This run uses the ASAP7 PDK with modified .lib files. The gates' delay, capacitance and power values were changed, so the results differ from those of the original ASAP7. The other PDK files (.lef, .gds, wire RC) are unchanged.

`config.mk`:
```
export PLATFORM = asap7
export DESIGN_NAME = sr_input_conditioner
export DESIGN_NICKNAME = d
export VERILOG_FILES = /design/src/rtl/sr_input_conditioner.sv
export SDC_FILE = /design/constraint.sdc
export NUM_CORES = 1
export LEC_CHECK = 0
export BUFFER_PORTS_ARGS = -buffer_cell BUFx2_ASAP7_75t_R
export CAP_MARGIN = 20
export CORE_MARGIN = 1.2
export CORE_UTILIZATION = 25
export CORNER = WC
export DETAILED_ROUTE_END_ITERATION = 12
export REMOVE_ABC_BUFFERS = 1
export SETUP_SLACK_MARGIN = 10.0
export SYNTH_ARGS = -nofsm -noshare
export SYNTH_HDL_FRONTEND = slang
export SYNTH_SLANG_ARGS = --single-unit
export WC_NLDM_LIB_FILES = /design/modified/asap7sc7p5t_AO_RVT_SS_nldm_211120.lib /design/modified/asap7sc7p5t_INVBUF_RVT_SS_nldm_220122.lib /design/modified/asap7sc7p5t_OA_RVT_SS_nldm_211120.lib /design/modified/asap7sc7p5t_SIMPLE_RVT_SS_nldm_211120.lib /design/modified/asap7sc7p5t_SEQ_RVT_SS_nldm_220123.lib
```
`constraint.sdc`:
```
# times in ps, capacitances in fF
create_clock -name clk -period 965 [get_ports clk]
set_input_delay 144.75 -clock clk [delete_from_list [all_inputs] [get_ports clk]]
set_output_delay 144.75 -clock clk [all_outputs]
set_load 3 [all_outputs]
```
`src/rtl/sr_input_conditioner.sv`:
```
// rtl/sr_input_conditioner.sv - synchronise, debounce and edge-detect two buttons into exclusive S/R pulses
// Channel index 0 is the set button, index 1 the reset button.
module sr_input_conditioner #(
   parameter int DEBOUNCE_CYCLES = 500000,
   parameter int PULSE_CYCLES    = 1
) (
   input  logic clk,
   input  logic rst,
   input  logic set_btn,
   input  logic reset_btn,
   output logic S,
   output logic R,
   output logic busy,
   output logic conflict
);

   localparam int DB_W = $clog2(DEBOUNCE_CYCLES);
   localparam int PC_W = $clog2(PULSE_CYCLES + 1);
   localparam logic [DB_W-1:0] DB_MAX = DB_W'(DEBOUNCE_CYCLES - 1);
   localparam logic [PC_W-1:0] PC_MAX = PC_W'(PULSE_CYCLES);

   typedef enum logic [1:0] {
      IDLE  = 2'd0,
      SET_P = 2'd1,
      RST_P = 2'd2
   } state_t;

   logic [1:0]      btn_raw;
   logic [1:0]      sync1_q, sync1_d;
   logic [1:0]      sync2_q, sync2_d;
   logic [1:0]      stable_q, stable_d;
   logic [1:0]      prev_q, prev_d;
   logic [1:0]      evt;
   logic [DB_W-1:0] cnt_q [2];
   logic [DB_W-1:0] cnt_d [2];

   state_t          state_q, state_d;
   logic [PC_W-1:0] pcnt_q, pcnt_d;
   logic            s_q, s_d;
   logic            r_q, r_d;
   logic            busy_q, busy_d;
   logic            conflict_q, conflict_d;

   assign btn_raw = {reset_btn, set_btn};

   // Any sample matching the stable level restarts the count.
   always_comb begin
      sync1_d  = btn_raw;
      sync2_d  = sync1_q;
      stable_d = stable_q;
      prev_d   = stable_q;
      for (int i = 0; i < 2; i++) begin
         cnt_d[i] = '0;
         if (sync2_q[i] != stable_q[i]) begin
            if (cnt_q[i] == DB_MAX) begin
               stable_d[i] = sync2_q[i];
            end else begin
               cnt_d[i] = cnt_q[i] + DB_W'(1);
            end
         end
      end
      evt = stable_q & ~prev_q;
   end

   always_comb begin
      state_d    = state_q;
      pcnt_d     = pcnt_q;
      s_d        = 1'b0;
      r_d        = 1'b0;
      busy_d     = 1'b0;
      conflict_d = 1'b0;
      case (state_q)
         IDLE: begin
            if (evt[0] && evt[1]) begin
               conflict_d = 1'b1;
            end else if (evt[0]) begin
               state_d = SET_P;
               s_d     = 1'b1;
               busy_d  = 1'b1;
               pcnt_d  = PC_W'(1);
            end else if (evt[1]) begin
               state_d = RST_P;
               r_d     = 1'b1;
               busy_d  = 1'b1;
               pcnt_d  = PC_W'(1);
            end
         end
         SET_P, RST_P: begin
            // Events seen here are dropped, never queued.
            if (pcnt_q < PC_MAX) begin
               pcnt_d = pcnt_q + PC_W'(1);
               s_d    = (state_q == SET_P);
               r_d    = (state_q == RST_P);
               busy_d = 1'b1;
            end else begin
               state_d = IDLE;
               pcnt_d  = '0;
            end
         end
         default: begin
            state_d = IDLE;
            pcnt_d  = '0;
         end
      endcase
   end

   always_ff @(posedge clk) begin
      if (rst) begin
         sync1_q    <= '0;
         sync2_q    <= '0;
         stable_q   <= '0;
         prev_q     <= '0;
         cnt_q[0]   <= '0;
         cnt_q[1]   <= '0;
         state_q    <= IDLE;
         pcnt_q     <= '0;
         s_q        <= 1'b0;
         r_q        <= 1'b0;
         busy_q     <= 1'b0;
         conflict_q <= 1'b0;
      end else begin
         sync1_q    <= sync1_d;
         sync2_q    <= sync2_d;
         stable_q   <= stable_d;
         prev_q     <= prev_d;
         cnt_q[0]   <= cnt_d[0];
         cnt_q[1]   <= cnt_d[1];
         state_q    <= state_d;
         pcnt_q     <= pcnt_d;
         s_q        <= s_d;
         r_q        <= r_d;
         busy_q     <= busy_d;
         conflict_q <= conflict_d;
      end
   end

   assign S        = s_q;
   assign R        = r_q;
   assign busy     = busy_q;
   assign conflict = conflict_q;

endmodule

```
`asap7_excerpts/config.mk`:
```
# From asap7/config.mk (excerpt)
# A value set with ?= is a default, which the design's own settings replace.
export DONT_USE_CELLS          = *x1p*_ASAP7* *xp*_ASAP7*
export DONT_USE_CELLS          += SDF* ICG*
export IO_PLACER_H             ?= M4
export IO_PLACER_V             ?= M5
export PLACE_DENSITY ?= 0.60
export MIN_ROUTING_LAYER       ?= M2
export MIN_CLK_ROUTING_LAYER   ?= M4
export MAX_ROUTING_LAYER       ?= M7
```
`asap7_excerpts/tech.lef`:
```
# From asap7/lef/asap7_tech_1x_201209.lef (excerpt)
LAYER M2
  TYPE ROUTING ;
  DIRECTION HORIZONTAL ;
  WIDTH 0.018 ;
  PITCH 0.045 0.036 ;
END M2
LAYER M3
  TYPE ROUTING ;
  DIRECTION VERTICAL ;
  PITCH 0.036 ;
  WIDTH 0.018 ;
END M3
LAYER M4
  TYPE ROUTING ;
  DIRECTION HORIZONTAL ;
  PITCH 0.048 ;
  WIDTH 0.024 ;
END M4
LAYER M5
  TYPE ROUTING ;
  DIRECTION VERTICAL ;
  PITCH 0.048 ;
  WIDTH 0.024 ;
END M5
LAYER M6
  TYPE ROUTING ;
  DIRECTION HORIZONTAL ;
  PITCH 0.064 ;
  WIDTH 0.032 ;
END M6
LAYER M7
  TYPE ROUTING ;
  DIRECTION VERTICAL ;
  PITCH 0.064 ;
  WIDTH 0.032 ;
  TYPE ROUTING ;
  DIRECTION VERTICAL ;
END M7
# From asap7/lef/asap7sc7p5t_28_R_1x_220121a.lef (excerpt)
SITE asap7sc7p5t
  CLASS CORE ;
  SIZE 0.054 BY 0.270 ;
END asap7sc7p5t
```
`asap7_excerpts/setRC.tcl`:
```
# From asap7/setRC.tcl (excerpt)
# Resistance in kohm and capacitance in fF, per um of wire. Final timing uses extracted values instead.
set_layer_rc -layer M2 -resistance 4.62311E-02 -capacitance 1.84542E-01
set_layer_rc -layer M3 -resistance 3.63251E-02 -capacitance 1.53955E-01
set_layer_rc -layer M4 -resistance 2.03083E-02 -capacitance 1.89434E-01
set_layer_rc -layer M5 -resistance 1.93005E-02 -capacitance 1.71593E-01
set_layer_rc -layer M6 -resistance 1.18619E-02 -capacitance 1.76146E-01
set_layer_rc -layer M7 -resistance 1.25311E-02 -capacitance 1.47030E-01
set_wire_rc -signal -resistance 3.23151E-02 -capacitance 1.73323E-01
set_wire_rc -clock -resistance 5.13971E-02 -capacitance 1.44549E-01
```
`asap7_excerpts/modified/cells.lib`:
```
/* modified .lib: these are not the original PDK's values */
/* Excerpt of the modified library that the flow read. It holds, for a selection of cell families,
   the type with the most total area after synthesis of the first run. It also covers part of the
   worst setup path after synthesis of the first run. Delay tables are given for some arcs of that
   path, cut to the rows and columns near its slews and loads. Where several tables fit an arc's
   edges, the slowest sets its delay; tables that set no delay on this path are left out. The other
   tables are samples, cut to their first index points. Units and nominal conditions, the same in
   each file, are given once. Everything else is left out. */
/* /design/modified/asap7sc7p5t_AO_RVT_SS_nldm_211120.lib (modified) */
library (asap7sc7p5t_AO_RVT_SS_nldm_211120) {
  delay_model : table_lookup;
  capacitive_load_unit (1,ff);
  leakage_power_unit : "1pW";
  time_unit : "1ps";
  voltage_unit : "1V";
  nom_voltage : 0.63;
  lu_table_template (delay_template_7x7_x1) {
    variable_1 : input_net_transition;
    variable_2 : total_output_net_capacitance;
  }
  cell (AOI211x1_ASAP7_75t_R) {
    area : 0.17496;
    leakage_power () {
      value : 839.992;
    }
    pin (Y) {
      direction : output;
      function : "(!A1 * !B * !C) + (!A2 * !B * !C)";
      timing () {
        related_pin : "A1";
        timing_sense : negative_unate;
        timing_type : combinational;
        cell_rise (delay_template_7x7_x1) {
          index_1 ("5, 10, 20");
          index_2 ("0.72, 1.44, 2.88");
          values ( \
            "18.0688, 24.3775, 36.9419", \
            "19.3493, 25.6631, 38.2363", \
            "21.3846, 27.7378, 40.3186" \
          );
        }
      }
    }
    pin (A1) {
      direction : input;
      capacitance : 0.562941;
      rise_capacitance : 0.561019;
      fall_capacitance : 0.562941;
    }
    pin (A2) {
      direction : input;
      capacitance : 0.623718;
      rise_capacitance : 0.616687;
      fall_capacitance : 0.623718;
    }
    pin (B) {
      direction : input;
      capacitance : 0.606886;
      rise_capacitance : 0.600423;
      fall_capacitance : 0.606886;
    }
    pin (C) {
      direction : input;
      capacitance : 0.669263;
      rise_capacitance : 0.669263;
      fall_capacitance : 0.667153;
    }
  }
}
/* /design/modified/asap7sc7p5t_INVBUF_RVT_SS_nldm_220122.lib (modified) */
library (asap7sc7p5t_INVBUF_RVT_SS_nldm_211120) {
  lu_table_template (delay_template_7x7_x1) {
    variable_1 : input_net_transition;
    variable_2 : total_output_net_capacitance;
  }
  cell (BUFx12f_ASAP7_75t_R) {
    area : 0.26244;
    leakage_power () {
      value : 5091.93;
    }
    pin (Y) {
      direction : output;
      function : "A";
      timing () {
        related_pin : "A";
        timing_sense : positive_unate;
        timing_type : combinational;
        cell_rise (delay_template_7x7_x1) {
          index_1 ("10, 20");
          index_2 ("5.76, 11.52");
          values ( \
            "31.4928, 36.9282", \
            "36.5126, 41.9127" \
          );
        }
      }
    }
    pin (A) {
      direction : input;
      capacitance : 1.54481;
      rise_capacitance : 1.54481;
      fall_capacitance : 1.54412;
    }
  }
  cell (BUFx3_ASAP7_75t_R) {
    area : 0.08748;
    pin (Y) {
      direction : output;
      function : "A";
      timing () {
        related_pin : "A";
        timing_sense : positive_unate;
        timing_type : combinational;
        cell_fall (delay_template_7x7_x1) {
          index_1 ("5, 10, 20");
          index_2 ("5.76, 11.52, 23.04");
          values ( \
            "46.7152, 60.4735, 86.6113", \
            "48.9331, 62.7227, 88.8599", \
            "54, 67.8009, 93.9585" \
          );
        }
      }
    }
    pin (A) {
      direction : input;
      capacitance : 0.417272;
      rise_capacitance : 0.417236;
      fall_capacitance : 0.417272;
    }
  }
  cell (INVx1_ASAP7_75t_R) {
    area : 0.04374;
    leakage_power () {
      value : 346.507;
    }
    pin (Y) {
      direction : output;
      function : "!A";
      timing () {
        related_pin : "A";
        timing_sense : negative_unate;
        timing_type : combinational;
        cell_rise (delay_template_7x7_x1) {
          index_1 ("40, 80, 160");
          index_2 ("1.44, 2.88, 5.76");
          values ( \
            "24.1436, 33.2152, 49.8121", \
            "32.4014, 44.9316, 63.4847", \
            "43.0749, 60.5831, 86.5987" \
          );
        }
      }
    }
    pin (A) {
      direction : input;
      capacitance : 0.410924;
      rise_capacitance : 0.410924;
      fall_capacitance : 0.41046;
    }
  }
}
/* /design/modified/asap7sc7p5t_OA_RVT_SS_nldm_211120.lib (modified) */
library (asap7sc7p5t_OA_RVT_SS_nldm_211120) {
  lu_table_template (delay_template_7x7_x1) {
    variable_1 : input_net_transition;
    variable_2 : total_output_net_capacitance;
  }
  cell (OA21x2_ASAP7_75t_R) {
    area : 0.10206;
    pin (Y) {
      direction : output;
      function : "(A1 * B) + (A2 * B)";
      timing () {
        related_pin : "B";
        timing_sense : positive_unate;
        timing_type : combinational;
        when : "(A1 * !A2)";
        cell_rise (delay_template_7x7_x1) {
          index_1 ("5, 10, 20, 40");
          index_2 ("1.44, 2.88, 5.76");
          values ( \
            "26.0411, 30.866, 39.2757", \
            "27.1704, 31.97, 40.3786", \
            "29.2475, 34.0564, 42.4674", \
            "33.3556, 38.1617, 46.5713" \
          );
        }
      }
    }
    pin (A1) {
      direction : input;
      capacitance : 0.384754;
      rise_capacitance : 0.381248;
      fall_capacitance : 0.384754;
    }
    pin (A2) {
      direction : input;
      capacitance : 0.407193;
      rise_capacitance : 0.407193;
      fall_capacitance : 0.406609;
    }
    pin (B) {
      direction : input;
      capacitance : 0.398706;
      rise_capacitance : 0.398706;
      fall_capacitance : 0.39416;
    }
  }
  cell (OAI21x1_ASAP7_75t_R) {
    area : 0.11664;
    leakage_power () {
      value : 1699.2;
    }
    pin (Y) {
      direction : output;
      function : "(!A1 * !A2) + (!B)";
    }
    pin (A1) {
      direction : input;
      capacitance : 0.77118;
      rise_capacitance : 0.77118;
      fall_capacitance : 0.76386;
    }
    pin (A2) {
      direction : input;
      capacitance : 0.655775;
      rise_capacitance : 0.655775;
      fall_capacitance : 0.654374;
    }
    pin (B) {
      direction : input;
      capacitance : 0.87567;
      rise_capacitance : 0.87498;
      fall_capacitance : 0.87567;
    }
  }
}
/* /design/modified/asap7sc7p5t_SIMPLE_RVT_SS_nldm_211120.lib (modified) */
library (asap7sc7p5t_SIMPLE_RVT_SS_nldm_211120) {
  lu_table_template (delay_template_7x7_x1) {
    variable_1 : input_net_transition;
    variable_2 : total_output_net_capacitance;
  }
  power_lut_template (power_template_7x7_x1) {
    variable_1 : input_transition_time;
    variable_2 : total_output_net_capacitance;
  }
  cell (AND3x1_ASAP7_75t_R) {
    area : 0.08748;
    leakage_power () {
      value : 1025.3;
    }
    pin (Y) {
      direction : output;
      function : "(A * B * C)";
      timing () {
        related_pin : "A";
        timing_sense : positive_unate;
        timing_type : combinational;
        cell_rise (delay_template_7x7_x1) {
          index_1 ("10, 20");
          index_2 ("0.72, 1.44");
          values ( \
            "24.5168, 28.7892", \
            "26.5609, 30.8459" \
          );
        }
      }
      internal_power () {
        related_pin : "C";
        rise_power (power_template_7x7_x1) {
          index_1 ("5, 10, 20");
          index_2 ("0.72, 1.44, 2.88");
          values ( \
            "0.0872327, 0.0904743, 0.0938074", \
            "0.0851509, 0.0883205, 0.0916502", \
            "0.082251, 0.0852199, 0.0884781" \
          );
        }
      }
    }
    pin (A) {
      direction : input;
      capacitance : 0.515748;
      rise_capacitance : 0.514223;
      fall_capacitance : 0.515748;
    }
    pin (B) {
      direction : input;
      capacitance : 0.480465;
      rise_capacitance : 0.480465;
      fall_capacitance : 0.471865;
    }
    pin (C) {
      direction : input;
      capacitance : 0.479722;
      rise_capacitance : 0.479722;
      fall_capacitance : 0.46946;
    }
  }
  cell (NAND2x1_ASAP7_75t_R) {
    area : 0.08748;
    leakage_power () {
      value : 764.925;
    }
    pin (Y) {
      direction : output;
      function : "(!A) + (!B)";
      timing () {
        related_pin : "A";
        timing_sense : negative_unate;
        timing_type : combinational;
        cell_rise (delay_template_7x7_x1) {
          index_1 ("5, 10, 20");
          index_2 ("0.72, 1.44");
          values ( \
            "11.1712, 14.7134", \
            "12.3983, 15.9709", \
            "15.0384, 18.5894" \
          );
        }
      }
      internal_power () {
        related_pin : "B";
        rise_power (power_template_7x7_x1) {
          index_1 ("5, 10, 20");
          index_2 ("0.72, 1.44, 2.88");
          values ( \
            "0.215219, 0.221951, 0.226848", \
            "0.20638, 0.214809, 0.220647", \
            "0.199516, 0.204063, 0.212574" \
          );
        }
      }
    }
    pin (A) {
      direction : input;
      capacitance : 0.665927;
      rise_capacitance : 0.665927;
      fall_capacitance : 0.642542;
    }
    pin (B) {
      direction : input;
      capacitance : 0.6656;
      rise_capacitance : 0.665533;
      fall_capacitance : 0.6656;
    }
  }
  cell (NOR2x1_ASAP7_75t_R) {
    area : 0.08748;
    leakage_power () {
      value : 811.518;
    }
    pin (Y) {
      direction : output;
      function : "(!A * !B)";
      timing () {
        related_pin : "A";
        timing_sense : negative_unate;
        timing_type : combinational;
        cell_rise (delay_template_7x7_x1) {
          index_1 ("5, 10");
          index_2 ("0.72, 1.44, 2.88");
          values ( \
            "10.1796, 13.5742, 20.2893", \
            "11.3711, 14.7908, 21.5335" \
          );
        }
      }
    }
    pin (A) {
      direction : input;
      capacitance : 0.911999;
      rise_capacitance : 0.885699;
      fall_capacitance : 0.911999;
    }
    pin (B) {
      direction : input;
      capacitance : 0.926984;
      rise_capacitance : 0.926984;
      fall_capacitance : 0.925313;
    }
  }
  cell (OR3x1_ASAP7_75t_R) {
    area : 0.08748;
    leakage_power () {
      value : 805.166;
    }
    pin (Y) {
      direction : output;
      function : "(A) + (B) + (C)";
      timing () {
        related_pin : "A";
        timing_sense : positive_unate;
        timing_type : combinational;
        cell_rise (delay_template_7x7_x1) {
          index_1 ("5, 10, 20");
          index_2 ("0.72, 1.44");
          values ( \
            "15.2081, 19.0609", \
            "16.5868, 20.4586", \
            "19.3364, 23.1875" \
          );
        }
      }
    }
    pin (A) {
      direction : input;
      capacitance : 0.477786;
      rise_capacitance : 0.477786;
      fall_capacitance : 0.477142;
    }
    pin (B) {
      direction : input;
      capacitance : 0.444486;
      rise_capacitance : 0.438749;
      fall_capacitance : 0.444486;
    }
    pin (C) {
      direction : input;
      capacitance : 0.444939;
      rise_capacitance : 0.437166;
      fall_capacitance : 0.444939;
    }
  }
  cell (XOR2x2_ASAP7_75t_R) {
    area : 0.16038;
    leakage_power () {
      value : 2699.05;
    }
    pin (Y) {
      direction : output;
      function : "(A * !B) + (!A * B)";
      timing () {
        related_pin : "A";
        timing_sense : positive_unate;
        timing_type : combinational;
        when : "!B";
        cell_rise (delay_template_7x7_x1) {
          index_1 ("5, 10, 20");
          index_2 ("1.44, 2.88");
          values ( \
            "37.5801, 44.5261", \
            "39.2371, 46.1683", \
            "42.0916, 49.0226" \
          );
        }
      }
    }
    pin (A) {
      direction : input;
      capacitance : 0.771002;
      rise_capacitance : 0.712991;
      fall_capacitance : 0.771002;
    }
    pin (B) {
      direction : input;
      capacitance : 0.820052;
      rise_capacitance : 0.820052;
      fall_capacitance : 0.812768;
    }
  }
}
/* /design/modified/asap7sc7p5t_SEQ_RVT_SS_nldm_220123.lib (modified) */
library (asap7sc7p5t_SEQ_RVT_SS_nldm_220123) {
  lu_table_template (delay_template_7x7) {
    variable_1 : input_net_transition;
    variable_2 : total_output_net_capacitance;
  }
  power_lut_template (passive_power_template_7x1) {
    variable_1 : input_transition_time;
  }
  cell (DFFHQNx1_ASAP7_75t_R) {
    area : 0.2916;
    leakage_power () {
      value : 2613.04;
    }
    pin (QN) {
      direction : output;
      function : "IQN";
      timing () {
        related_pin : "CLK";
        timing_sense : non_unate;
        timing_type : rising_edge;
        cell_rise (delay_template_7x7) {
          index_1 ("5, 10");
          index_2 ("0.72, 1.44, 2.88");
          values ( \
            "50.2923, 55.8703, 65.0042", \
            "51.6114, 57.1856, 66.3238" \
          );
        }
      }
    }
    pin (CLK) {
      direction : input;
      capacitance : 0.334978;
      rise_capacitance : 0.334925;
      fall_capacitance : 0.334978;
      internal_power () {
        when : "(!D * !QN)";
        fall_power (passive_power_template_7x1) {
          index_1 ("5, 10");
          values ( \
            "0.451302, 0.449199" \
          );
        }
      }
    }
    pin (D) {
      direction : input;
      capacitance : 0.393545;
      rise_capacitance : 0.393545;
      fall_capacitance : 0.388993;
    }
    ff (IQN,IQNN) {
      clocked_on : "CLK";
      next_state : "!D";
    }
  }
}
```
(results with the modified .lib)
# Use of the excerpt's cells after synthesis of the first run
# cell_type count area_um2
set synth_cell_usage {}
lappend synth_cell_usage {DFFHQNx1 53 15.455}
lappend synth_cell_usage {AND3x1 30 2.624}
lappend synth_cell_usage {NAND2x1 21 1.837}
lappend synth_cell_usage {OR3x1 17 1.487}
lappend synth_cell_usage {XOR2x2 8 1.283}
lappend synth_cell_usage {OAI21x1 9 1.050}
lappend synth_cell_usage {INVx1 22 0.962}
lappend synth_cell_usage {NOR2x1 9 0.787}
lappend synth_cell_usage {BUFx12f 2 0.525}
lappend synth_cell_usage {AOI211x1 2 0.350}
lappend synth_cell_usage {BUFx3 4 0.350}
lappend synth_cell_usage {OA21x2 2 0.204}
lappend synth_cell_usage {{types not in the excerpt (14)} 60 6.342}
lappend synth_cell_usage {total 239 33.257}

# Worst setup path after synthesis of the first run, arc by arc
# Ideal clock, no wire load.
dict set report synth_launch {
  path_type {input to register}
  port_arrival_ps 144.8
}
# cell_type pins edges input_slew_ps load_cap_fF arc_delay_ps out_arrival_ps
set synth_arcs {}
lappend synth_arcs {BUFx3 {A -> Y} {fall -> fall} 0.0 8.34 50.7 195.4}
lappend synth_arcs {INVx1 {A -> Y} {fall -> rise} 47.8 4.44 44.7 240.1}
lappend synth_arcs {AND2x2 {A -> Y} {rise -> rise} 64.3 1.43 30.5 270.6}
lappend synth_arcs {OA21x2 {B -> Y} {rise -> rise} 14.4 1.54 28.4 299.0}
lappend synth_arcs {BUFx12f {A -> Y} {rise -> rise} 16.6 5.11 34.2 333.2}
lappend synth_arcs {BUFx12f {A -> Y} {rise -> rise} 18.3 4.62 34.6 367.8}
lappend synth_arcs {AND3x1 {A -> Y} {rise -> rise} 17.5 0.39 24.1 391.9}
dict set report synth_path_end {
  arrival_ps 391.9
  required_time_ps 944.6
  setup_slack_ps 552.8
}

(results with the modified .lib)
==> results of run 1 <==
critical path, delay by kind of cell, from the launching register on:
| kind | cells | cell delay, ps |
|---|---|---|
| flip-flops | 1 | 59 |
| buffers and inverters | 2 | 58 |
final timing paths:
| path | end | slack [ps] |
|---|---|---|
| setup / recovery | R | 593 |
| hold / removal | sync2_q[0]$_SDFF_PP0_ | 44 |
| setup reg to reg | cnt_q[0][37]$_SDFF_PP0_ | 608 |
| hold reg to reg | sync2_q[0]$_SDFF_PP0_ | 44 |
layout make-up:
cell class / count / area, um^2
well taps: 84 / 2.449
clock buffers: 6 / 0.5832
inverters: 22 / 0.9623
multi-input cells: 153 / 15.53
repair buffers: 7 / 0.5103
fillers: 559 / 94.16
flip-flops and latches: 53 / 15.45
clock inverters: 2 / 0.1750
placed cells by master, fill, tap and decap left out:
| cell type | netlist | layout |
|---|---|---|
| AND2x2 | 15 | 15 |
| AND3x1 | 30 | 30 |
| AND4x1 | 4 | 4 |
| AND4x2 | 1 | 1 |
| AO21x1 | 3 | 3 |
| AOI211x1 | 2 | 2 |
| AOI21x1 | 1 | 1 |
| BUFx2 | 4 | 8 |
| BUFx4 | 0 | 5 |
| DFFHQNx1 | 53 | 53 |
| INVx1 | 22 | 22 |
| INVx3 | 0 | 1 |
| INVx5 | 0 | 1 |
| NAND2x1 | 21 | 21 |
| NOR2x1 | 9 | 9 |
| NOR3x2 | 1 | 1 |
| OA211x2 | 4 | 4 |
| OA21x2 | 2 | 2 |
| OAI21x1 | 9 | 9 |
| OR2x2 | 8 | 8 |
| OR3x1 | 17 | 17 |
| OR4x1 | 6 | 6 |
| OR4x2 | 1 | 1 |
| OR5x1 | 6 | 6 |
| XNOR2x2 | 5 | 5 |
| XOR2x2 | 8 | 8 |
state kept, by name, summed over array words and instances, names as in the netlist:
register / cells
state_q: 2
busy: 1
cnt_q: 38
conflict: 1
S: 1
sync2_q: 2
sync1_q: 2
prev_q: 2
prev_d: 2
R: 1
pcnt_q: 1
power groups by stage:
stage                     Sequential [mW]  Combinational (mW)  Clock, mW
after detailed placement           0.0535             0.00180          0
after floorplan                    0.0535             0.00125          0
after global placement             0.0535             0.00179          0
after CTS                          0.0512             0.00180     0.0262
final                              0.0512             0.00177     0.0254
after global routing               0.0513             0.00189     0.0275
cell families after synthesis:
kind of cell	after synthesis	share of synthesized area
XOR/XNOR	13	0.06269
buffers and inverters	33	0.06839
flip-flops	53	0.4647
AO/OA/AOI/OAI	21	0.07365
AND/OR/NAND/NOR	119	0.3306
stage by stage:
stage	hold slack, ps	cell area (um^2)
global route	44.85	35.66
CTS	44.13	35.66
finish	43.76	35.66
detailed placement	50.02	34.90
global placement	50.41	34.90
floorplan	48.58	31.94
metal layers:
layer	vias to the layer above	part of all wire
M7	-	0
M3	39	0.45
M6	0	0
M2	974	0.49
M1	806	-
M4	6	0.047
M5	0	0.014
==> results_tabular.tex, run 1 <==
\begin{tabular}{lr}
\hline
Metric & Value \\
\hline
\multicolumn{2}{l}{\textbf{Detailed routing}} \\
\quad Routed M2 length & 206 um \\
\quad Iteration-0 DRC Markers & 41 \\
\quad Mean number of vias per cell & 5.581 \\
\quad WL/cell & 1.291 um \\
\quad WL final & 422 um \\
\quad Count of nets left with antenna violations after detail routing & 0 \\
\quad Vias post-DR & 1825 \\
\quad Number of detailed-routing iterations run before antenna repair & 2 \\
\quad DRC violations left & 0 \\
\quad Detailed-routed wire length on M4 & 20 um \\
\quad Total length of routed M3 wires & 189 um \\
\multicolumn{2}{l}{\textbf{Synth}} \\
\quad Number of warning messages in the yosys log & 1 \\
\quad Distinct cell type count of the synthesized netlist & 26 \\
\quad Fraction of registers with async set or reset after synthesis & 0 \\
\quad Netlist area before placement & 33.26 um\^{}2 \\
\quad Largest cells by area after synthesis & DFFHQNx1 (46\%), AND3x1 (7.9\%), NAND2x1 (5.5\%) \\
\quad Cells after synthesis & 239 \\
\quad Commonest cells in the synthesized netlist & DFFHQNx1 (53), AND3x1 (30), INVx1 (22), NAND2x1 (21), OR3x1 (17) \\
\quad Portion of the post-synthesis area used by sequential elements & 0.4647 \\
\quad Synth area leader & DFFHQNx1 \\
\quad Most instantiated library cell after synthesis & DFFHQNx1 \\
\quad Post-synthesis register bit count & 53 \\
\quad Syn\_area\_per\_cell & 0.1392 um\^{}2 \\
\quad Most common flop cell mapped by yosys & DFFHQNx1 \\
\quad Portion of synthesized cell area occupied by the leading cell type & 0.4647 \\
\multicolumn{2}{l}{\textbf{Pwr}} \\
\quad Logic pwr share & 0.023 \\
\quad Static leakage power & 317.2 nW \\
\quad PwrDens & 2199 mW/mm\^{}2 \\
\quad Total net switching power & 0.01388 mW \\
\quad IR Drop Worst-Case VDD & 0.5802 mV \\
\quad Internal power & 0.06423 mW \\
\quad Fraction of power consumed by the clock network & 0.324 \\
\quad Register share of total power & 0.653 \\
\quad Switching share of power & 0.1770 \\
\quad Final Power & 0.07843 mW \\
\multicolumn{2}{l}{\textbf{CTS}} \\
\quad Clock buffer count from CTS & 5 \\
\quad Buffer cell driving the clock tree root & BUFx4 \\
\quad TritonCTS sink count & 53 \\
\quad Clk slew on worst S/H paths & 51 ps \\
\quad Hold Buf Count CTS & 0 \\
\quad Clock latency of the later-clocked register in the worst-skew pair & 112 ps \\
\quad Count of cells resized by post-cts repair & 0 \\
\quad Setup repair bufs after CTS & 0 \\
\quad Maximum buffer depth of the clock tree & 2 \\
\quad CTS tree & done \\
\quad CTS H-tree lvls & 2 \\
\multicolumn{2}{l}{\textbf{Floorplan}} \\
\quad Std-Cell Core Area & 129.8 um\^{}2 \\
\quad Number of standard-cell rows in the floorplan & 42 \\
\quad Die area & 194.1 um\^{}2 \\
\quad Boundary pin count & 8 \\
\quad Die outline height & 13.93 um \\
\quad Initial core utilization & 0.2562 \\
\quad Die boundary width & 13.93 um \\
\multicolumn{2}{l}{\textbf{Placed design}} \\
\quad Count of port buffers added during placement & 7 \\
\quad Final GP Congestion & 0.5090 \\
\quad Number of placed instances with taps included & 319 \\
\quad Post-place setup slack & 545.3 ps \\
\quad Detailed-placement wirelength estimate & 297 um \\
\multicolumn{2}{l}{\textbf{Status}} \\
\quad Status & finished clean \\
\multicolumn{2}{l}{\textbf{STA}} \\
\quad RSZ-0062 raised after global routing & no \\
\quad Max-slew violation count & 0 \\
\quad Max-slew headroom at the worst pin & 0.6753 \\
\quad Max Freq & 2685 MHz \\
\quad Sum Neg Setup Slack & 0 ps \\
\quad Worst slew pin tran & 103.9 ps \\
\quad Tcrit/Tclk final & 0.3859 \\
\quad Final worst clock skew & 6.155 ps \\
\quad Hold violation count in the final report & 0 \\
\quad Slack of the critical path & 592.6 ps \\
\quad Final-report setup violation count & 0 \\
\quad Post-layout min period & 372.4 ps \\
\multicolumn{2}{l}{\textbf{Final layout}} \\
\quad Nets@finish & 246 \\
\quad Antenna Cells & 0 \\
\quad Area growth, synth to finish & 7.234\% \\
\quad Final Util & 0.2747 \\
\quad Final standard cell count with taps included and fillers excluded & 327 \\
\quad Ratio of cells with drive above 1 in the final layout & 0.2469 \\
\multicolumn{2}{l}{\textbf{Worst setup path}} \\
\quad Worst Path Class, Setup & register to primary output \\
\quad Kind of capture point of the worst setup path & primary output \\
\quad Slowest cell on the critical path & DFFHQNx1 \\
\quad R2R Path Start & cnt\_q[0][20]\$\_SDFF\_PP0\_ \\
\quad Sort of element at the start of the critical path & register \\
\quad Critical path required time & 820 ps \\
\quad CP startpoint & R\$\_SDFF\_PP0\_ \\
\quad Data arrival time of the critical path & 228 ps \\
\quad Worst r2r path cells & 5 \\
\quad Largest incremental delay on the critical path & 59 ps \\
\quad Worst-path fanout max & 1 \\
\quad Critical path cell sequence & INVx1, BUFx2 \\
\multicolumn{2}{l}{\textbf{GRT}} \\
\quad Most Crowded Layer GR & M2 \\
\quad M3 track demand over resource & 0.04970 \\
\quad Vias in the first global route & 1695 \\
\quad Remaining Overflow, GRT & 0 \\
\quad M4 layer usage reported by global route & 0.01083 \\
\quad Wire length of the first global-routing pass & 738 um \\
\quad All-layer global routing usage & 0.02813 \\
\quad Maximum number of pins on one net before global-route repair & 19 \\
\quad Global Route M2 Usage & 0.07006 \\
\multicolumn{2}{l}{\textbf{Run}} \\
\quad Number of maximum-capacitance violations & 0 \\
\multicolumn{2}{l}{\textbf{Hold path}} \\
\quad Path category of the worst min-delay check & register to register \\
\quad Hold Crit Start & sync1\_q[0]\$\_SDFF\_PP0\_ \\
\quad Worst hold path stage count & 1 \\
\hline
\end{tabular}
Power figures use the tool's default switching activity.
==> run 2: changes to the inputs <==
clock period = 350 ps   (was 965 ps; I/O delays follow)
(results with the modified .lib)
==> results_tabular.tex, run 2 (synthesis gave the netlist of run 1 again) <==
\begin{tabular}{lr}
\hline
Metric & Value \\
\hline
\multicolumn{2}{l}{\textbf{Status}} \\
\quad Status & finished clean \\
\multicolumn{2}{l}{\textbf{Worst setup path}} \\
\quad Data arrival time of the critical path & 422 ps (+195 ps) \\
\quad Critical path required time & 448 ps (-373 ps) \\
\quad Critical path cell sequence & OR5x1, OR3x1, OR2x2, XOR2x2, AND2x2 \\
\quad CP startpoint & cnt\_q[0][3]\$\_SDFF\_PP0\_ \\
\quad Count of buffering cells on the critical path with inverters included & 0 (-2) \\
\quad Sort of element at the start of the critical path & register \\
\quad Largest incremental delay on the critical path & 84 ps (+25 ps) \\
\quad RR Endpoint & cnt\_q[0][16]\$\_SDFF\_PP0\_ \\
\quad Worst-path fanout max & 8 (+7) \\
\quad R2r setup slk & 25 ps (-582 ps) \\
\quad Kind of capture point of the worst setup path & register \\
\quad Stages on worst setup path & 5 (+3) \\
\quad Worst Path Class, Setup & register to register \\
\quad Slowest cell on the critical path & OR5x1 \\
\quad Worst r2r path cells & 5 (unchanged) \\
\quad Capturing element of the worst setup path & cnt\_q[0][16]\$\_SDFF\_PP0\_ \\
\quad Kind of cell adding the most delay to the critical path & simple AND/OR/NAND/NOR gates \\
\quad R2R Path Start & cnt\_q[0][3]\$\_SDFF\_PP0\_ \\
\multicolumn{2}{l}{\textbf{Detailed routing}} \\
\quad Number of detailed-routing iterations run before antenna repair & 2 (unchanged) \\
\quad Vias post-DR & 1845 (+1.1\%) \\
\quad Total length of routed M3 wires & 189 um (unchanged) \\
\quad Iteration-0 DRC Markers & 35 (-15\%) \\
\quad WL/cell & 1.242 um (-3.8\%) \\
\quad Detailed-routed wire length on M4 & 16 um (-20\%) \\
\quad Mean number of vias per cell & 5.507 (-1.3\%) \\
\quad WL final & 416 um (-1.4\%) \\
\quad Count of nets left with antenna violations after detail routing & 0 (unchanged) \\
\quad DRC violations left & 0 (unchanged) \\
\quad Routed M2 length & 204 um (-0.97\%) \\
\multicolumn{2}{l}{\textbf{Pwr}} \\
\quad PwrDens & 5876 mW/mm\^{}2 (+170\%) \\
\quad Logic pwr share & 0.029 (+0.006) \\
\quad Static leakage power & 326.8 nW (+3.0\%) \\
\quad IR Drop Worst-Case VDD & 1.294 mV (+120\%) \\
\quad Internal power & 0.1763 mW (+170\%) \\
\quad Register share of total power & 0.656 (+0.003) \\
\quad Switching share of power & 0.1783 (+0.001357) \\
\quad Total net switching power & 0.03833 mW (+180\%) \\
\quad Fraction of power consumed by the clock network & 0.315 (-0.009) \\
\quad Final Power & 0.2149 mW (+170\%) \\
\multicolumn{2}{l}{\textbf{GRT}} \\
\quad Maximum number of pins on one net before global-route repair & 19 (unchanged) \\
\quad Remaining Overflow, GRT & 0 (unchanged) \\
\quad Wire length of the first global-routing pass & 739 um (+0.14\%) \\
\quad All-layer global routing usage & 0.02796 (-0.0001726) \\
\quad Vias in the first global route & 1775 (+4.7\%) \\
\multicolumn{2}{l}{\textbf{CTS}} \\
\quad Count of cells resized by post-cts repair & 0 (unchanged) \\
\quad Clock buffer count from CTS & 5 (unchanged) \\
\quad Maximum buffer depth of the clock tree & 2 (unchanged) \\
\quad Clk slew on worst S/H paths & 51 ps (about the same) \\
\quad Buffer cell driving the clock tree root & BUFx4 \\
\quad CTS H-tree lvls & 2 (unchanged) \\
\quad CTS tree & done \\
\quad TritonCTS sink count & 53 (unchanged) \\
\quad Clock latency of the later-clocked register in the worst-skew pair & 112 ps (about the same) \\
\multicolumn{2}{l}{\textbf{Run}} \\
\quad Number of maximum-capacitance violations & 0 (unchanged) \\
\multicolumn{2}{l}{\textbf{STA}} \\
\quad Worst slew pin tran & 72.28 ps (-31.63 ps) \\
\quad Hold violation count in the final report & 0 (unchanged) \\
\quad RSZ-0062 raised after global routing & no \\
\quad Final worst clock skew & 6.556 ps (+0.4005 ps) \\
\quad Tcrit/Tclk final & 0.9274 \\
\quad Max Freq & 3081 MHz \\
\quad Post-layout min period & 324.6 ps \\
\quad Final-report setup violation count & 0 (unchanged) \\
\quad Max-slew violation count & 0 (unchanged) \\
\quad Sum Neg Setup Slack & 0 ps (unchanged) \\
\quad Max-slew headroom at the worst pin & 0.7741 (+0.09883) \\
\multicolumn{2}{l}{\textbf{Final layout}} \\
\quad Max FFs per register & 38 (unchanged) \\
\quad Antenna Cells & 0 (unchanged) \\
\quad Largest reg by FF count & cnt\_q \\
\quad Nets@finish & 254 (+3.3\%) \\
\quad Ratio of cells with drive above 1 in the final layout & 0.2709 (+0.02400) \\
\quad Leading cell types in the layout, fill and taps excluded & DFFHQNx1 (53), AND3x1 (30), INVx1 (22) \\
\quad Area growth, synth to finish & 9.995\% \\
\quad Commonest non-fill, non-tap cell in the layout & DFFHQNx1 \\
\multicolumn{2}{l}{\textbf{Floorplan}} \\
\quad Number of standard-cell rows in the floorplan & 42 (unchanged) \\
\quad Die outline height & 13.93 um (unchanged) \\
\quad Boundary pin count & 8 (unchanged) \\
\quad Std-Cell Core Area & 129.8 um\^{}2 (unchanged) \\
\quad Die area & 194.1 um\^{}2 (unchanged) \\
\quad Die boundary width & 13.93 um (unchanged) \\
\quad Initial core utilization & 0.2562 (unchanged) \\
\multicolumn{2}{l}{\textbf{Hold path}} \\
\quad Path category of the worst min-delay check & primary input to register \\
\multicolumn{2}{l}{\textbf{Placed design}} \\
\quad Final GP Congestion & 0.5104 (+0.28\%) \\
\quad Count of port buffers added during placement & 7 (unchanged) \\
\quad Detailed-placement wirelength estimate & 297.4 um (+0.13\%) \\
\hline
\end{tabular}
## run 2: cell count changes in the layout (fill, tap and decap cells not counted)
cell / previous run / this run
BUFx6f: 0 / 5
INVx5: 1 / 0
INVx3: 1 / 3
BUFx2: 8 / 10
## run 2: how the worst min path moves through the flow
stage                                     start  cells past startpoint                     to
after floorplan                             rst                      1   prev_q[0]$_SDFF_PP0_
after global placement    sync1_q[1]$_SDFF_PP0_                      1  sync2_q[1]$_SDFF_PP0_
after detailed placement  sync1_q[1]$_SDFF_PP0_                      1  sync2_q[1]$_SDFF_PP0_
after CTS                               set_btn                      3  sync1_q[0]$_SDFF_PP0_
after global routing                    set_btn                      3  sync1_q[0]$_SDFF_PP0_
final                                   set_btn                      3  sync1_q[0]$_SDFF_PP0_
## run 2: stage by stage
stage / utilization / instances / hold slack (ps) / worst slack, ps / instance area [um^2]
CTS: 0.2818 / 335 / 7.815 / 24.93 / 36.58
global placement: 0.2745 / 324 / 49.76 / 29.26 / 35.63
finish: 0.2818 / 335 / 9.292 / 25.42 / 36.58
detailed placement: 0.2745 / 324 / 49.39 / 27.13 / 35.63
global route: 0.2818 / 335 / 5.917 / 15.03 / 36.58
floorplan: - / 228 / 46.34 / 15.95 / 31.94
## run 2: worst min-delay path: stages
cell    delay (ps)
BUFx2           31
BUFx2           39
AND2x2          21
## run 2: power by group through the flow
stage	combinational [mW]	sequential [mW]	clock [mW]
floorplan	0.00310	0.147	0
global placement	0.00583	0.147	0
detailed placement	0.00579	0.147	0
CTS	0.00635	0.141	0.0699
global route	0.00660	0.141	0.0734
finish	0.00628	0.141	0.0677
## run 2: metal layers
layer  up-vias  part of all wire  track usage
M1         821                 -            -
M2         990              0.49      0.06555
M3          26              0.45      0.05253
M4           8             0.038      0.01063
M5           0             0.017     0.007692
M6           0                 0            0
M7           -                 0            0
## run 2: repair_timing
| item | CTS | global route |
|---|---|---|
| hold buffers | 3 | 0 |
| setup buffers | 0 | 0 |
| hold endpoints to repair | 3 | 0 |
## run 2: cell type report
| class | count | area [um^2] |
|---|---|---|
| fillers | 585 | 93.24 |
| flip-flops and latches | 53 | 15.45 |
| inverters | 22 | 0.9623 |
| multi-input cells | 153 | 15.53 |
| well taps | 84 | 2.449 |
| clock inverters | 3 | 0.2187 |
| clock buffers | 5 | 0.5103 |
| repair buffers | 15 | 1.458 |
==> run 3: changes to the inputs <==
--- a/config.mk
+++ b/config.mk
@@ -14,4 +14,5 @@
 export REMOVE_ABC_BUFFERS = 1
 export SETUP_SLACK_MARGIN = 10.0
+export SKIP_LAST_GASP = 1
 export SYNTH_ARGS = -nofsm -noshare
 export SYNTH_HDL_FRONTEND = slang
==> constraint.sdc (replaced) <==
# times in ps, capacitances in fF
create_clock -name clk -period 350 [get_ports clk]
set_input_delay 17.5 -clock clk [delete_from_list [all_inputs] [get_ports clk]]
set_output_delay 17.5 -clock clk [all_outputs]
set_load 3 [all_outputs]
(results with the modified .lib)
==> results_tabular.tex, run 3 (synthesis gave the netlist of run 1 again) <==
\begin{tabular}{lr}
\hline
Metric & Value \\
\hline
\multicolumn{2}{l}{\textbf{Detailed routing}} \\
\quad Routed M2 length & 204 um (unchanged) \\
\quad WL/cell & 1.233 um (-0.70\%) \\
\quad Mean number of vias per cell & 5.507 (about the same) \\
\quad Detailed-routed wire length on M4 & 20 um (+25\%) \\
\quad Total length of routed M3 wires & 185 um (-2.1\%) \\
\quad DRC violations left & 0 (unchanged) \\
\quad Iteration-0 DRC Markers & 32 (-8.6\%) \\
\quad Number of detailed-routing iterations run before antenna repair & 2 (unchanged) \\
\quad WL final & 418 um (+0.48\%) \\
\quad Vias post-DR & 1867 (+1.2\%) \\
\quad Count of nets left with antenna violations after detail routing & 0 (unchanged) \\
\multicolumn{2}{l}{\textbf{CTS}} \\
\quad Maximum buffer depth of the clock tree & 2 (unchanged) \\
\quad Clock buffer count from CTS & 5 (unchanged) \\
\quad CTS tree & done \\
\quad CTS H-tree lvls & 2 (unchanged) \\
\quad Buffer cell driving the clock tree root & BUFx4 \\
\quad TritonCTS sink count & 53 (unchanged) \\
\quad Clock latency of the later-clocked register in the worst-skew pair & 115 ps (+3 ps) \\
\quad Setup repair bufs after CTS & 0 (unchanged) \\
\quad Clk slew on worst S/H paths & 55 ps (+4 ps) \\
\multicolumn{2}{l}{\textbf{STA}} \\
\quad Max-slew headroom at the worst pin & 0.7304 (-0.04374) \\
\quad Final hold slack & 25.94 ps (+16.65 ps) \\
\quad Final worst clock skew & 8.037 ps (+1.481 ps) \\
\quad Hold violation count in the final report & 0 (unchanged) \\
\quad Post-layout min period & 326.9 ps (+2.279 ps) \\
\quad Tcrit/Tclk final & 0.9339 (+0.006511) \\
\quad Worst slew pin tran & 86.28 ps (+14.00 ps) \\
\quad Max Freq & 3059 MHz (-0.70\%) \\
\quad Final-report setup violation count & 0 (unchanged) \\
\quad Max-slew violation count & 0 (unchanged) \\
\quad RSZ-0062 raised after global routing & no \\
\quad Sum Neg Setup Slack & 0 ps (unchanged) \\
\multicolumn{2}{l}{\textbf{Final layout}} \\
\quad Final design instance area without fill & 37.89 um\^{}2 (+3.6\%) \\
\quad Leading cell types in the layout, fill and taps excluded & DFFHQNx1 (53), AND3x1 (30), INVx1 (22) \\
\quad Antenna Cells & 0 (unchanged) \\
\quad Area growth, synth to finish & 13.94\% \\
\quad Final standard cell count with taps included and fillers excluded & 339 (+1.2\%) \\
\quad Ratio of cells with drive above 1 in the final layout & 0.2824 (+0.01144) \\
\quad Max FFs per register & 38 (unchanged) \\
\quad Commonest non-fill, non-tap cell in the layout & DFFHQNx1 \\
\quad Nets@finish & 258 (+1.6\%) \\
\quad Largest reg by FF count & cnt\_q \\
\multicolumn{2}{l}{\textbf{Status}} \\
\quad Status & finished clean \\
\multicolumn{2}{l}{\textbf{Placed design}} \\
\quad Area post-placement & 35.49 um\^{}2 (-0.41\%) \\
\quad Final GP Congestion & 0.5076 (-0.55\%) \\
\quad Detailed-placement wirelength estimate & 300.5 um (+1.0\%) \\
\quad Number of placed instances with taps included & 323 (-0.31\%) \\
\quad Count of port buffers added during placement & 7 (unchanged) \\
\multicolumn{2}{l}{\textbf{Pwr}} \\
\quad Switching share of power & 0.1310 (-0.04735) \\
\quad Register share of total power & 0.465 (-0.191) \\
\quad IR Drop Worst-Case VDD & 2.902 mV (+120\%) \\
\quad Fraction of power consumed by the clock network & 0.513 (+0.198) \\
\quad Logic pwr share & 0.022 (-0.007) \\
\quad Total net switching power & 0.03972 mW (+3.6\%) \\
\quad PwrDens & 8003 mW/mm\^{}2 (+36\%) \\
\quad Internal power & 0.2632 mW (+49\%) \\
\quad Static leakage power & 339.8 nW (+4.0\%) \\
\multicolumn{2}{l}{\textbf{Floorplan}} \\
\quad Boundary pin count & 8 (unchanged) \\
\quad Number of standard-cell rows in the floorplan & 42 (unchanged) \\
\quad Initial core utilization & 0.2562 (unchanged) \\
\quad Die area & 194.1 um\^{}2 (unchanged) \\
\quad Die boundary width & 13.93 um (unchanged) \\
\quad Std-Cell Core Area & 129.8 um\^{}2 (unchanged) \\
\quad Die outline height & 13.93 um (unchanged) \\
\multicolumn{2}{l}{\textbf{GRT}} \\
\quad All-layer global routing usage & 0.02813 (+0.0001686) \\
\quad Maximum number of pins on one net before global-route repair & 19 (unchanged) \\
\quad Remaining Overflow, GRT & 0 (unchanged) \\
\quad Wire length of the first global-routing pass & 726 um (-1.8\%) \\
\quad Vias in the first global route & 1728 (-2.6\%) \\
\multicolumn{2}{l}{\textbf{Hold path}} \\
\quad Path category of the worst min-delay check & primary input to register \\
\multicolumn{2}{l}{\textbf{Worst setup path}} \\
\quad Data arrival time of the critical path & 426 ps (+3 ps) \\
\quad Kind of capture point of the worst setup path & register \\
\quad Sort of element at the start of the critical path & register \\
\quad Critical path required time & 449 ps (about the same) \\
\quad Worst Path Class, Setup & register to register \\
\quad Worst-path fanout max & 6 (-2) \\
\multicolumn{2}{l}{\textbf{Run}} \\
\quad Number of maximum-capacitance violations & 0 (unchanged) \\
\hline
\end{tabular}
run 3: critical path, cell delays in order (launching register included):
cell and delay [ps]:
DFFHQNx1 76, OR5x1 65, OR3x1 54, OR2x2 37, XOR2x2 56, AND2x2 21
run 3: cell type report:
type / count / area (um^2)
multi-input cells: 153 / 15.53
flip-flops and latches: 53 / 15.45
fillers: 553 / 91.93
clock buffers: 8 / 1.823
well taps: 84 / 2.449
repair buffers: 19 / 1.677
inverters: 22 / 0.9623
run 3: path summary, 6_finish.rpt:
| check | from | end | slack [ps] | depth (start not counted) |
|---|---|---|---|---|
| max | cnt_q[0][20]$_SDFF_PP0_ | cnt_q[0][34]$_SDFF_PP0_ | 23 | 5 |
| min | rst | prev_q[1]$_SDFF_PP0_ | 26 | 5 |
| max reg2reg | cnt_q[0][20]$_SDFF_PP0_ | cnt_q[0][34]$_SDFF_PP0_ | 23 | 5 |
| min reg2reg | sync1_q[1]$_SDFF_PP0_ | sync2_q[1]$_SDFF_PP0_ | 41 | 1 |
run 3: power groups by stage:
stage / combinational, mW / sequential (mW) / clock [mW]
2_1_floorplan: 0.00310 / 0.147 / 0
3_3_place_gp: 0.00534 / 0.147 / 0
3_5_place_dp: 0.00534 / 0.147 / 0
4_1_cts: 0.00675 / 0.141 / 0.158
5_1_grt: 0.00707 / 0.141 / 0.161
6_report: 0.00666 / 0.141 / 0.156
run 3: metrics by stage:
stage | util | worst slack, ps | power (mW)
after floorplan | - | 15.95 | 0.1503
after global placement | 0.2734 | 29.10 | 0.1525
after detailed placement | 0.2734 | 26.18 | 0.1525
after CTS | 0.2919 | 23.70 | 0.3055
after global routing | 0.2919 | 14.53 | 0.3095
final | 0.2919 | 23.14 | 0.3033
run 3: repair_timing:
action	CTS	global route
hold endpoints to repair	23	0
gates resized for setup	0	0
hold buffers	8	0
run 3: routing by layer:
layer / track usage / up-vias / share of wire
M7: 0 / - / 0
M2: 0.06652 / 991 / 0.49
M6: 0 / 0 / 0
M5: 0.008974 / 0 / 0.019
M4: 0.01247 / 7 / 0.048
M3: 0.05002 / 40 / 0.44
M1: - / 829 / -
